[src/rtl/mcu_pkg.sv]
// Shared definitions for the multi-cycle controller: opcodes, FSM state type and
// instruction field extractors.
//
// Instruction layout (MSB first): [op:3][rd:RA_W][rs1:RA_W][rs2:RA_W | imm:IMM_W]
// where IMM_W = INSTR_W - 3 - 2*RA_W. rs2 occupies the low RA_W bits of the
// rs2/imm field; imm is the whole field and is sign-extended.
//
// The extractors take the instruction zero-extended to MaxW bits plus the
// geometry as arguments, so one set of functions serves every parameterisation.
package mcu_pkg;

    localparam int unsigned MaxW   = 64;  // widest instruction/datapath supported
    localparam int unsigned MaxRaW = 8;   // widest register address supported

    localparam logic [2:0] OP_ADD   = 3'b000;
    localparam logic [2:0] OP_SUB   = 3'b001;
    localparam logic [2:0] OP_BEQ   = 3'b010;
    localparam logic [2:0] OP_LOAD  = 3'b100;
    localparam logic [2:0] OP_STORE = 3'b101;
    localparam logic [2:0] OP_HALT  = 3'b111;

    typedef enum logic [2:0] {
        StIdle,
        StFetch,
        StDecode,
        StExec,
        StMem,
        StWb,
        StDone,
        StHalt
    } state_t;

    function automatic logic [2:0] get_op(input logic [MaxW-1:0] instr,
                                          input int unsigned instr_w);
        logic [MaxW-1:0] t;
        t = instr >> (instr_w - 3);
        return t[2:0];
    endfunction

    function automatic logic [MaxW-1:0] ra_mask(input int unsigned ra_w);
        return (MaxW'(1) << ra_w) - MaxW'(1);
    endfunction

    function automatic logic [MaxRaW-1:0] get_rd(input logic [MaxW-1:0] instr,
                                                 input int unsigned ra_w,
                                                 input int unsigned instr_w);
        logic [MaxW-1:0] t;
        t = (instr >> (instr_w - 3 - ra_w)) & ra_mask(ra_w);
        return t[MaxRaW-1:0];
    endfunction

    function automatic logic [MaxRaW-1:0] get_rs1(input logic [MaxW-1:0] instr,
                                                  input int unsigned ra_w,
                                                  input int unsigned instr_w);
        logic [MaxW-1:0] t;
        t = (instr >> (instr_w - 3 - 2 * ra_w)) & ra_mask(ra_w);
        return t[MaxRaW-1:0];
    endfunction

    function automatic logic [MaxRaW-1:0] get_rs2(input logic [MaxW-1:0] instr,
                                                  input int unsigned ra_w);
        logic [MaxW-1:0] t;
        t = instr & ra_mask(ra_w);
        return t[MaxRaW-1:0];
    endfunction

    // Sign-extends the low imm_w bits to MaxW bits.
    function automatic logic [MaxW-1:0] get_imm(input logic [MaxW-1:0] instr,
                                                input int unsigned imm_w);
        logic [MaxW-1:0] t;
        t = instr << (MaxW - imm_w);
        return $signed(t) >>> (MaxW - imm_w);
    endfunction

endpackage

[src/rtl/mcu_alu.sv]
// Combinational datapath ALU for the multi-cycle controller.
//
// Ports:
//   a_i, b_i  operands (DATA_W)
//   sub_i     1: res_o = a_i - b_i, 0: res_o = a_i + b_i (both modulo 2**DATA_W)
//   res_o     result
//   eq_o      a_i == b_i, used for the BEQ decision
module mcu_alu #(
    parameter int unsigned DATA_W = 16
) (
    input  logic [DATA_W-1:0] a_i,
    input  logic [DATA_W-1:0] b_i,
    input  logic              sub_i,
    output logic [DATA_W-1:0] res_o,
    output logic              eq_o
);

    always_comb begin
        res_o = sub_i ? (a_i - b_i) : (a_i + b_i);
        eq_o  = (a_i == b_i);
    end

endmodule

[src/rtl/multicycle_ctrl_p.sv]
// Multi-cycle CPU controller with integrated PC/IR/operand/ALU/load-data registers.
// One instruction in flight; fetch and data accesses share a single req/ack port.
//
// Ports:
//   clk, reset              clock; asynchronous active-high reset
//   run                     start enable, only looked at in IDLE
//   mem_req/we/addr/wdata   memory request, held stable until mem_ack
//   mem_rdata, mem_ack      read data and transfer-complete handshake
//   rf_ra1/rf_ra2           register file read addresses (rs1; rs2 or rd)
//   rf_rd1/rf_rd2           combinational register file read data
//   rf_we/rf_wa/rf_wd       one-cycle register write strobe, address, data
//   pc_out                  current PC
//   retire                  one-cycle pulse per completed instruction
//   halted                  high while in HALT
//
// Assumes DATA_W >= INSTR_W (instructions are fetched through the data bus) and
// INSTR_W - 3 - 2*RA_W >= 1.
module multicycle_ctrl_p
    import mcu_pkg::*;
#(
    parameter int unsigned DATA_W  = 16,
    parameter int unsigned ADDR_W  = 16,
    parameter int unsigned RA_W    = 2,
    parameter int unsigned INSTR_W = 16
) (
    input  logic              clk,
    input  logic              reset,
    input  logic              run,
    output logic              mem_req,
    output logic              mem_we,
    output logic [ADDR_W-1:0] mem_addr,
    output logic [DATA_W-1:0] mem_wdata,
    input  logic [DATA_W-1:0] mem_rdata,
    input  logic              mem_ack,
    output logic [RA_W-1:0]   rf_ra1,
    output logic [RA_W-1:0]   rf_ra2,
    input  logic [DATA_W-1:0] rf_rd1,
    input  logic [DATA_W-1:0] rf_rd2,
    output logic              rf_we,
    output logic [RA_W-1:0]   rf_wa,
    output logic [DATA_W-1:0] rf_wd,
    output logic [ADDR_W-1:0] pc_out,
    output logic              retire,
    output logic              halted
);

    localparam int unsigned IMM_W = INSTR_W - 3 - 2 * RA_W;

    state_t state_q, state_d;

    logic [ADDR_W-1:0]  pc_q, pc_d;
    logic [ADDR_W-1:0]  tgt_q, tgt_d;
    logic [INSTR_W-1:0] ir_q, ir_d;
    logic [DATA_W-1:0]  a_q, a_d;
    logic [DATA_W-1:0]  b_q, b_d;
    logic [DATA_W-1:0]  alu_q, alu_d;
    logic [DATA_W-1:0]  mdr_q, mdr_d;
    logic               taken_q, taken_d;

    // Instruction decode
    logic [MaxW-1:0]   ir_wide;
    logic [MaxW-1:0]   imm_wide;
    logic [2:0]        op;
    logic [RA_W-1:0]   rd;
    logic [RA_W-1:0]   rs1;
    logic [RA_W-1:0]   rs2;
    logic              is_arith;
    logic              is_mem_op;

    logic [DATA_W-1:0] imm_data;
    logic [ADDR_W-1:0] imm_addr;
    logic [ADDR_W-1:0] pc_inc;
    logic [MaxW-1:0]   alu_wide;
    logic [ADDR_W-1:0] mem_ea;

    logic [DATA_W-1:0] alu_b;
    logic [DATA_W-1:0] alu_res;
    logic              alu_eq;
    logic              unused_bits;

    assign ir_wide   = MaxW'(ir_q);
    assign op        = get_op(ir_wide, INSTR_W);
    assign rd        = RA_W'(get_rd(ir_wide, RA_W, INSTR_W));
    assign rs1       = RA_W'(get_rs1(ir_wide, RA_W, INSTR_W));
    assign rs2       = RA_W'(get_rs2(ir_wide, RA_W));
    assign imm_wide  = get_imm(ir_wide, IMM_W);
    assign imm_data  = DATA_W'(imm_wide);
    assign imm_addr  = ADDR_W'(imm_wide);
    assign is_arith  = (op == OP_ADD) || (op == OP_SUB);
    assign is_mem_op = (op == OP_LOAD) || (op == OP_STORE);
    assign pc_inc    = pc_q + ADDR_W'(1);

    // Widen first so the effective address zero-extends when DATA_W < ADDR_W.
    assign alu_wide  = MaxW'(alu_q);
    assign mem_ea    = ADDR_W'(alu_wide);

    // Only the low parts of the widened helpers are consumed.
    assign unused_bits = ^{imm_wide, alu_wide};

    // Loads/stores add the immediate; everything else uses the B operand.
    assign alu_b = is_mem_op ? imm_data : b_q;

    mcu_alu #(
        .DATA_W (DATA_W)
    ) u_alu (
        .a_i   (a_q),
        .b_i   (alu_b),
        .sub_i (op == OP_SUB),
        .res_o (alu_res),
        .eq_o  (alu_eq)
    );

    // Register file addressing follows the IR directly; STORE data and the BEQ
    // comparand come from the rd field.
    assign rf_ra1 = rs1;
    assign rf_ra2 = is_arith ? rs2 : rd;
    assign rf_wa  = rd;
    assign pc_out = pc_q;

    // ---------------------------------------------------------------- FSM state
    always_ff @(posedge clk or posedge reset) begin
        if (reset) begin
            state_q <= StIdle;
        end else begin
            state_q <= state_d;
        end
    end

    // ----------------------------------------------------------- FSM next state
    always_comb begin
        state_d = state_q;
        unique case (state_q)
            StIdle:   if (run) state_d = StFetch;
            StFetch:  if (mem_ack) state_d = StDecode;
            StDecode: begin
                case (op)
                    OP_HALT:                                    state_d = StHalt;
                    OP_ADD, OP_SUB, OP_BEQ, OP_LOAD, OP_STORE:  state_d = StExec;
                    default:                                    state_d = StDone;
                endcase
            end
            StExec: begin
                if (is_arith) begin
                    state_d = StWb;
                end else if (is_mem_op) begin
                    state_d = StMem;
                end else begin
                    state_d = StDone;
                end
            end
            StMem:    if (mem_ack) state_d = (op == OP_LOAD) ? StWb : StDone;
            StWb:     state_d = StDone;
            StDone:   state_d = StFetch;
            StHalt:   state_d = StHalt;
            default:  state_d = StIdle;
        endcase
    end

    // -------------------------------------------------------------- FSM outputs
    // Request outputs derive only from state and held registers, so they stay
    // stable for the whole wait and vanish as soon as reset clears the state.
    always_comb begin
        mem_req   = 1'b0;
        mem_we    = 1'b0;
        mem_addr  = '0;
        mem_wdata = '0;
        rf_we     = 1'b0;
        rf_wd     = '0;
        retire    = 1'b0;
        halted    = 1'b0;
        unique case (state_q)
            StFetch: begin
                mem_req  = 1'b1;
                mem_addr = pc_q;
            end
            StMem: begin
                mem_req  = 1'b1;
                mem_addr = mem_ea;
                if (op == OP_STORE) begin
                    mem_we    = 1'b1;
                    mem_wdata = b_q;
                end
            end
            StWb: begin
                rf_we = 1'b1;
                rf_wd = (op == OP_LOAD) ? mdr_q : alu_q;
            end
            StDone:  retire = 1'b1;
            StHalt:  halted = 1'b1;
            default: ;
        endcase
    end

    // ------------------------------------------------------ datapath registers
    always_comb begin
        pc_d    = pc_q;
        tgt_d   = tgt_q;
        ir_d    = ir_q;
        a_d     = a_q;
        b_d     = b_q;
        alu_d   = alu_q;
        mdr_d   = mdr_q;
        taken_d = taken_q;
        unique case (state_q)
            StFetch:  if (mem_ack) ir_d = mem_rdata[INSTR_W-1:0];
            StDecode: begin
                a_d = rf_rd1;
                b_d = rf_rd2;
            end
            StExec: begin
                alu_d   = alu_res;
                taken_d = (op == OP_BEQ) && alu_eq;
                tgt_d   = pc_inc + imm_addr;
            end
            StMem:    if (mem_ack && (op == OP_LOAD)) mdr_d = mem_rdata;
            StDone: begin
                pc_d    = taken_q ? tgt_q : pc_inc;
                taken_d = 1'b0;
            end
            default: ;
        endcase
    end

    always_ff @(posedge clk or posedge reset) begin
        if (reset) begin
            pc_q    <= '0;
            tgt_q   <= '0;
            ir_q    <= '0;
            a_q     <= '0;
            b_q     <= '0;
            alu_q   <= '0;
            mdr_q   <= '0;
            taken_q <= 1'b0;
        end else begin
            pc_q    <= pc_d;
            tgt_q   <= tgt_d;
            ir_q    <= ir_d;
            a_q     <= a_d;
            b_q     <= b_d;
            alu_q   <= alu_d;
            mdr_q   <= mdr_d;
            taken_q <= taken_d;
        end
    end

endmodule

[config.mk]
export PLATFORM = asap7
export DESIGN_NAME = multicycle_ctrl_p
export DESIGN_NICKNAME = d
export VERILOG_FILES = /design/src/rtl/mcu_pkg.sv /design/src/rtl/mcu_alu.sv /design/src/rtl/multicycle_ctrl_p.sv
export SDC_FILE = /design/constraint.sdc
export NUM_CORES = 1
export LEC_CHECK = 0
export BUFFER_PORTS_ARGS = -buffer_cell BUFx2_ASAP7_75t_R
export CORE_UTILIZATION = 55
export CORNER = TC
export CTS_CLUSTER_DIAMETER = 15
export DETAILED_ROUTE_END_ITERATION = 12
export GPL_TIMING_DRIVEN = 0
export PLACE_DENSITY = 0.82
export SLEW_MARGIN = 20
export SYNTH_ARGS = -nofsm -noshare
export SYNTH_HDL_FRONTEND = slang
export SYNTH_SLANG_ARGS = --single-unit
[constraint.sdc]
# times in ps, capacitances in fF
create_clock -name clk -period 850 [get_ports clk]
set_clock_uncertainty 10 [all_clocks]
set_input_delay 127.5 -clock clk [delete_from_list [all_inputs] [get_ports clk]]
set_output_delay 127.5 -clock clk [all_outputs]
set_load 2 [all_outputs]
* Word level (Yosys, flattened, before mapping)
Cells that the tools add are included.
** Cells by class
- Add/subtract/negate cells :: 4
- Mux-type cells :: 24
- Eq/ne operators :: 16
- Reduce and logical (&&, ||, !) cells :: 12
** Operator list (number)
- 16-bit 2-to-1 mux :: 7
- 16-bit adder :: 2
- 16-bit case mux with 2 select lines :: 1
- 3-bit case mux with 8 select lines :: 1
- 3-bit == test (second input constant) :: 7
- 16-bit by 1-bit adder with 16-bit output (second input constant) :: 1
- 16-bit == test :: 1
- 16-bit subtractor :: 1
- 3-bit by 2-bit == test with 1-bit output (second input constant) :: 3
- 3-bit 2-to-1 mux :: 3
- 2-bit 2-to-1 mux :: 4
- 3-bit by 1-bit == test with 1-bit output (second input constant) :: 2
- 3-bit logical NOT :: 2
- 1-bit 2-to-1 mux :: 6
- 2-bit != test (second input constant) :: 3
- 3-bit case mux with 2 select lines :: 1
- 5-bit OR reduction :: 1
- 2-bit AND reduction :: 2
- 3-bit AND reduction :: 1
- 1-bit logical AND :: 2
- 1-bit logical OR :: 2
- 1-bit case mux with 2 select lines :: 1
- 2-bit nonzero test :: 1
- 2-bit OR reduction :: 1
** Word-level totals
- Output and inout bits :: 75
- Register bits after elaboration :: 116
- Input port bits :: 52
- Word-level logic and storage cells :: 65

* Depth between registers and ports, before layout
Gate-level depths: netlist of run 1.
- Depth after elaboration :: 6
- Gate-level depth with buffers :: 12
- Gate-level depth less buffers :: 12

* Hierarchy
Synthesis of run 1 repeated with hierarchy kept, for this count alone.
** Unflattened totals
- Cells, all modules :: 1083
- Area, all modules :: 139.079 um^2
** Modules (own cells, without submodules)
- multicycle_ctrl_p :: instances 1, cells an instance 838, sequential area each 43.973 um^2, area an instance 112.499 um^2
- mcu_alu :: instances 1, cells an instance 245, sequential area each 0.000 um^2, area an instance 26.579 um^2

* Least setup slack after synthesis of run 1
Ideal clock, no wire load.
- Kind :: register to register
- From :: register pc_q[0] (netlist: pc_out[0])
- To :: register tgt_q[13]
- Period minus slack after synthesis :: 503.8 ps
- Required time :: 818.3 ps
- Stages on the path, launching flop included :: 13
- Arrival :: 472.1 ps
- Slack :: 346.2 ps
- Setup time :: 21.7 ps
- Path buffers :: 1
- Cell sequence :: DFFASRHQNx1 > BUFx4f > XNOR2x2 > FAx1 > FAx1 > AO221x1 > OA211x2 > OR4x1 > AO33x2 > OR3x1 > NAND2x1 > OR5x1 > AND4x2
** Between the ends
- Word-level cells in the longest chain between the ends :: 2
** Ends and longest elaborated chain
- start, declared :: line multicycle_ctrl_p.sv:51 : logic [ADDR_W-1:0] pc_q, pc_d;
- start signal, assigned :: line multicycle_ctrl_p.sv:235 : pc_q <= pc_d;
- 16-bit by 1-bit adder with 16-bit output :: line multicycle_ctrl_p.sv:91 : assign pc_inc = pc_q + ADDR_W'(1);
- 16-bit adder :: line multicycle_ctrl_p.sv:213 : tgt_d = pc_inc + imm_addr;
- end signal, assigned :: line multicycle_ctrl_p.sv:236 : tgt_q <= tgt_d;
- end, declared :: line multicycle_ctrl_p.sv:52 : logic [ADDR_W-1:0] tgt_q, tgt_d;
Every way passes these cells.
A chain may end at the register's enable or synchronous reset.

* Worst setup path in the final report of run 1
- From :: register state_q[0]
- To :: output port retire
** Between the ends
- Word-level cells in the longest chain between the ends :: 2
** Ends and longest elaborated chain
- start, declared :: line multicycle_ctrl_p.sv:49 : state_t state_q, state_d;
- start signal, assigned :: line multicycle_ctrl_p.sv:123 : state_q <= StIdle;
- start signal, assigned :: line multicycle_ctrl_p.sv:125 : state_q <= state_d;
- 3-bit == test :: line multicycle_ctrl_p.sv:171 : unique case (state_q)
- 1-bit 2-to-1 mux :: line multicycle_ctrl_p.sv:171
- end, declared :: line multicycle_ctrl_p.sv:43 : output logic retire,
Every way passes these cells.

==> metrics.txt, run 1 <==
status finished clean; Slowest-stage cell, CP DFFASRHQNx1; vias in the first global route 10300; Yosys top cell by area DFFASRHQNx1; top cells by area in the synthesized netlist DFFASRHQNx1 (32%), OA21x2 (9.5%), NAND2x1 (7.7%); Reg clk slew, reported paths 18 ps; FP Rows 58; most used cell, CP BUFx2; Gate power share 0.689; Main synth FF type DFFASRHQNx1; die area 320 sq um; CP Capture Type output pin; final WL 3.53 mm; Synth cell types 47; class of the worst hold path in2async; Worst Tran Pin Value 122 ps; GRT overflow 0; core area 248 sq um; sequential fraction of the synthesis area 0.316; CTS root buf BUFx4; Critical Path Start Type flip-flop; max_slew headroom 0.620; share of cells above drive strength 1 0.423; clock power share 0.107; fin crit period 617 ps; R2R depth 12; Post-CTS Setup Bufs 0; arrival time at the worst endpoint 480 ps; RSZ-0062 raised after global routing false; clock latency on the worst-skew pair 87 ps; CTS Buf Count 17; dpl hpwl 2.73 mm; CP delay by family, top buffers and inverters; post-route ant nets 0; Max Fclk 1620 MHz; Die H 17.9 um; CTS tree built; largest net degree at the start of global routing 49; fin nets 1386; Sw Pwr 0.766 mW; Worst Path Buf+Inv 6; Yosys top cell area share 0.316; CTS Hold Bufs 0; maximum root-to-sink buffer count 2; Die Wd 17.9 um; Syn Inst Count 1070; commonest non-fill, non-tap cell in the layout BUFx2; commonest non-fill, non-tap cells in the layout BUFx2 (202), OA21x2 (130), NAND2x1 (122), DFFASRHQNx1 (116), TIEHIx1 (116); H-Tree Depth 4; Crit Path Class reg2out; routed len/inst 2.41 um; DRT iter0 DRCs 338; routed vias/inst 7.93; critical path required time 713 ps; slowest stage delay, CP 83 ps; reg2reg setup slack 301 ps; Area Overhead vs Synth 17.8%; Peak VDD IR 3.47 mV; Tcrit/Tclk final 0.726; internal power 0.964 mW; LEAKAGE 127 nW; post_cts resized 0; Sw Share 0.443; fillers 1325; Reg2Reg Launch Point ir_q[0]$_DFFE_PP0P_; CTS sink count 116; top fanout value on the critical path 10; Cell Pwr Density 10600 nW/um^2; Warnings, synthesis 1; final setup TNS 0 ps; Async SR Flop Fraction 1.00; average size of a mapped cell 0.130 sq um; Seq pwr share 0.205; #FFs+latches synth 116; mapped cell area 139 sq um; endpoints failing setup 0; Slew Limit Fails 0; vias 11600; worst path cell trace INVx1, OR3x1, BUFx2, INVx1, BUFx2, BUFx2, BUFx2; Fin. Hold Viols 0; antenna cells 0; final RePlAce weighted congestion 0.621; total track usage 0.131; IO Pins 127; Worst Setup SP state_q[0]$_DFFE_PP0P_; Residual DRC 0; Initial Utilization 0.561; Pre-antenna DRT Iters 6; r2r endpoint tgt_q[13]$_DFFE_PP0P_; Util after Layout 0.661; first-pass GRT wire length 5.39 mm; Max Cap Viol 0; port bufs 126
## power groups by stage
stage / registers (mW) / clock network, mW / logic (mW)
2_1_floorplan: 0.344 / 0 / 1.02
5_1_grt: 0.359 / 0.191 / 1.23
6_report: 0.355 / 0.184 / 1.19
4_1_cts: 0.353 / 0.184 / 1.18
3_5_place_dp: 0.357 / 0 / 1.18
3_3_place_gp: 0.357 / 0 / 1.16
## flip-flops by register name, summed over array words and instances (netlist names)
signal and cells:
a_q 16, alu_q 16, b_q 16, ir_q 16, mdr_q 16, pc_out 16
tgt_q 16, state_q 3, taken_q 1
## per-stage QoR
step	hold WS [ps]	worst slack, ps	cells	instance area, sq um	total power, mW
finish	42.2	233	1461	164	1.73
global route	40.0	224	1461	164	1.78
CTS	43.4	240	1461	164	1.72
detailed placement	47.9	313	1429	158	1.53
global placement	46.9	299	1427	157	1.52
floorplan	44.7	346	1185	144	1.37
## cells in the mapped netlist, types with 13 or more instances
master / n
OA21x2: 130
NAND2x1: 122
DFFASRHQNx1: 116
BUFx2: 76
INVx1: 75
AO21x1: 58
NOR2x1: 53
XNOR2x2: 45
OR3x1: 42
AND3x1: 36
OA211x2: 36
AND2x2: 35
OR2x2: 28
OAI21x1: 26
AOI21x1: 22
AO32x1: 21
AND4x1: 18
MAJx2: 17
AO221x1: 14
OR4x1: 13
## worst max path at each step
stage               cells past startpoint  slack [ps]                     end
floorplan                              12         346   tgt_q[13]$_DFFE_PP0P_
global placement                        2         299  pc_out[10]$_DFFE_PP0P_
detailed placement                     12         313   tgt_q[13]$_DFFE_PP0P_
CTS                                     7         240                  retire
global route                            7         224                  retire
finish                                  7         233                  retire
## logic make-up (layout without fill, tap and decap cells)
kind of cell / count (synthesis) / after routing / share of synthesized area
flops: 116 / 116 / 0.316
fa+ha+maj: 19 / 19 / 0.0190
other cells: 1 / 116 / 0.000315
simple gates: 370 / 370 / 0.243
xor+xnor: 54 / 54 / 0.0626
compound gates: 352 / 352 / 0.290
buf+inv: 158 / 318 / 0.0685
## layout make-up
type	count	area [sq um]	area share
well taps	116	3.38	0.0206
flip-flops and latches	116	44.0	0.268
inverters	76	3.38	0.0206
tie cells	116	5.07	0.0310
plain buffers	82	6.18	0.0377
clock buffers	17	3.37	0.0206
multi-input cells	795	85.5	0.522
clock inverters	15	2.93	0.0179
repair buffers	128	10.1	0.0614
## layer usage
metal,routed length (um),track usage,up-vias
M1,-,-,4189
M2,1170,0.295,6325
M3,1800,0.278,963
M4,456,0.0379,113
M5,95,0.0277,2
M6,1,0,0
M7,0,0,-
Power figures use the tool's default switching activity.
==> run 2, diff against run 1 <==
--- a/config.mk
+++ b/config.mk
@@ -6,12 +6,12 @@
 export NUM_CORES = 1
 export LEC_CHECK = 0
 export BUFFER_PORTS_ARGS = -buffer_cell BUFx2_ASAP7_75t_R
-export CORE_UTILIZATION = 55
+export CORE_UTILIZATION = 54
 export CORNER = TC
 export CTS_CLUSTER_DIAMETER = 15
 export DETAILED_ROUTE_END_ITERATION = 12
 export GPL_TIMING_DRIVEN = 0
-export PLACE_DENSITY = 0.82
+export PLACE_DENSITY = 0.84
 export SLEW_MARGIN = 20
 export SYNTH_ARGS = -nofsm -noshare
 export SYNTH_HDL_FRONTEND = slang
==> constraint.sdc (replaced) <==
# times in ps, capacitances in fF
create_clock -name clk -period 530 [get_ports clk]
set_clock_uncertainty 10 [all_clocks]
set_input_delay 79.5 -clock clk [delete_from_list [all_inputs] [get_ports clk]]
set_output_delay 79.5 -clock clk [all_outputs]
set_load 2 [all_outputs]
==> run 2 against run 1 <==
Effect of this change: die area grew 1.6%; critical endpoint is now tgt_q[13]$_DFFE_PP0P_; largest power group unchanged; sequential power grew 60%; clock-buffer cell count is the same; critical path type is now reg2reg; critical path depth grew 5; final area grew 1.3%; clock power grew 72%; worst setup slack lost 230 ps; via count grew 0.80%; combinational power grew 63%; global-route usage shrank 0.22 points.
==> metrics.txt, run 2 (same netlist as run 1, synthesis figures left out) <==
status finished clean; Cell Pwr Density 17000 nW/um^2; vias 11700; antenna cells 0; port bufs 126; Reg clk slew, reported paths 18 ps; dpl hpwl 2.72 mm; max_slew headroom 0.626; most used cell, CP FAx1; clock latency on the worst-skew pair 88 ps; endpoints failing setup 0; H-Tree Depth 4; class of the worst hold path in2reg; Crit Path Class reg2reg; worst path cell trace BUFx6f, XNOR2x2, FAx1, FAx1, AO221x1, OA211x2, OR4x1, AO33x2, OR3x1, NAND2x1, OR5x1, AND4x2; routed vias/inst 7.91; GRT overflow 0; final WL 3.54 mm; critical path required time 583 ps; final RePlAce weighted congestion 0.618; Max Fclk 1910 MHz; CP Capture Type flip-flop; final instance area 166 sq um; FP Rows 59; fin nets 1400; CTS root buf BUFx4; RSZ-0062 raised after global routing true; LEAKAGE 129 nW; commonest non-fill, non-tap cells in the layout BUFx2 (208), OA21x2 (130), NAND2x1 (121), DFFASRHQNx1 (116), TIEHIx1 (116); CTS Buf Count 17; Slowest-stage cell, CP DFFASRHQNx1; CTS tree built; commonest non-fill, non-tap cell in the layout BUFx2; Pre-antenna DRT Iters 5; dpl cell area 157 sq um; Die Wd 18.0 um; Peak VDD IR 6.27 mV; core area 255 sq um; CTS sink count 116; arrival time at the worst endpoint 578 ps; Worst Tran Pin Value 120 ps; first-pass GRT wire length 5.36 mm; IO Pins 127; post-route ant nets 0; Fin. Hold Viols 0; Die H 18.0 um; Tcrit/Tclk final 0.990; routed len/inst 2.40 um; die area 326 sq um; slowest stage delay, CP 60 ps; share of cells above drive strength 1 0.431; Area Overhead vs Synth 19.3%; largest net degree at the start of global routing 49; fin crit period 525 ps; Residual DRC 0; Slew Limit Fails 0; final setup TNS 0 ps; Initial Utilization 0.546; Max Cap Viol 0; vias in the first global route 10400; DRT iter0 DRCs 307; top fanout value on the critical path 10; maximum root-to-sink buffer count 2; total track usage 0.129; Fin Hold WS 1.06 ps; Critical Path Start Type flip-flop
==> run 2: final cells by class <==
class                   count  area, sq um
flip-flops and latches    116         44.0
inverters                  76         3.41
fillers                  1284         88.7
multi-input cells         795         85.6
plain buffers              82         6.23
clock buffers              17         3.37
well taps                 118         3.44
clock inverters            15         3.82
repair buffers            142         11.1
tie cells                 116         5.07
==> run 2: final timing paths <==
path / end / slack, ps / startpoint / depth (start not counted)
setup / recovery: tgt_q[13]$_DFFE_PP0P_ / 5 / pc_out[0]$_DFFE_PP0P_ / 12
hold / removal: b_q[3]$_DFFE_PP0P_ / 1 / rf_rd2[3] / 3
setup reg to reg: tgt_q[13]$_DFFE_PP0P_ / 5 / pc_out[0]$_DFFE_PP0P_ / 12
hold reg to reg: tgt_q[2]$_DFFE_PP0P_ / 49 / tgt_q[2]$_DFFE_PP0P_ / 1
max in group asynchronous: b_q[15]$_DFFE_PP0P_ / 396 / reset / 4
min in group asynchronous: ir_q[10]$_DFFE_PP0P_ / 15 / reset / 3
==> run 2: critical path, delay by kind of cell, from the launching register on <==
| family | cells | cell delay [ps] |
|---|---|---|
| buffers and inverters | 1 | 26 |
| adder cells (fa/ha/maj) | 2 | 78 |
| AND/OR/NAND/NOR | 5 | 160 |
| flip-flops | 1 | 60 |
| AO/OA/AOI/OAI | 3 | 125 |
| XOR/XNOR | 1 | 40 |
==> run 2: power breakdown <==
part	total, mW	switching (mW)	leakage, nW	internal (mW)
clock network	0.316	0.158	7.91	0.158
logic	1.94	0.971	98.8	0.969
registers	0.567	0.124	21.9	0.443
==> run 2: layer usage <==
| metal | vias to the layer above | routed length, um | share of wire | global-route usage |
|---|---|---|---|---|
| M1 | 4220 | - | - | - |
| M2 | 6299 | 1110 | 0.31 | 0.287 |
| M3 | 1025 | 1800 | 0.51 | 0.271 |
| M4 | 141 | 513 | 0.14 | 0.0385 |
| M5 | 0 | 119 | 0.034 | 0.0334 |
| M6 | 0 | 0 | 0 | 0 |
| M7 | - | 0 | 0 | 0 |
==> run 2: timing repair <==
action                                  4_1_cts  5_1_grt
gates cloned                                  0        0
hold buffers                                  1        6
endpoints found under the hold margin         2        6
pin swaps                                     1        3
setup buffers                                 1        6
endpoints found under the setup margin        2       13
resized for setup                             2        3
==> run 2: per-stage QoR <==
| step | instances | total power, mW | worst slack [ps] | util |
|---|---|---|---|---|
| 6_report | 1477 | 2.82 | 5.45 | 0.652 |
| 5_1_grt | 1477 | 2.90 | -2.71 | 0.652 |
| 4_1_cts | 1465 | 2.78 | 0.554 | 0.648 |
| 3_5_place_dp | 1431 | 2.46 | -4.64 | 0.619 |
| 3_3_place_gp | 1429 | 2.44 | -0.901 | 0.615 |
| 2_1_floorplan | 1185 | 2.19 | 26.2 | - |
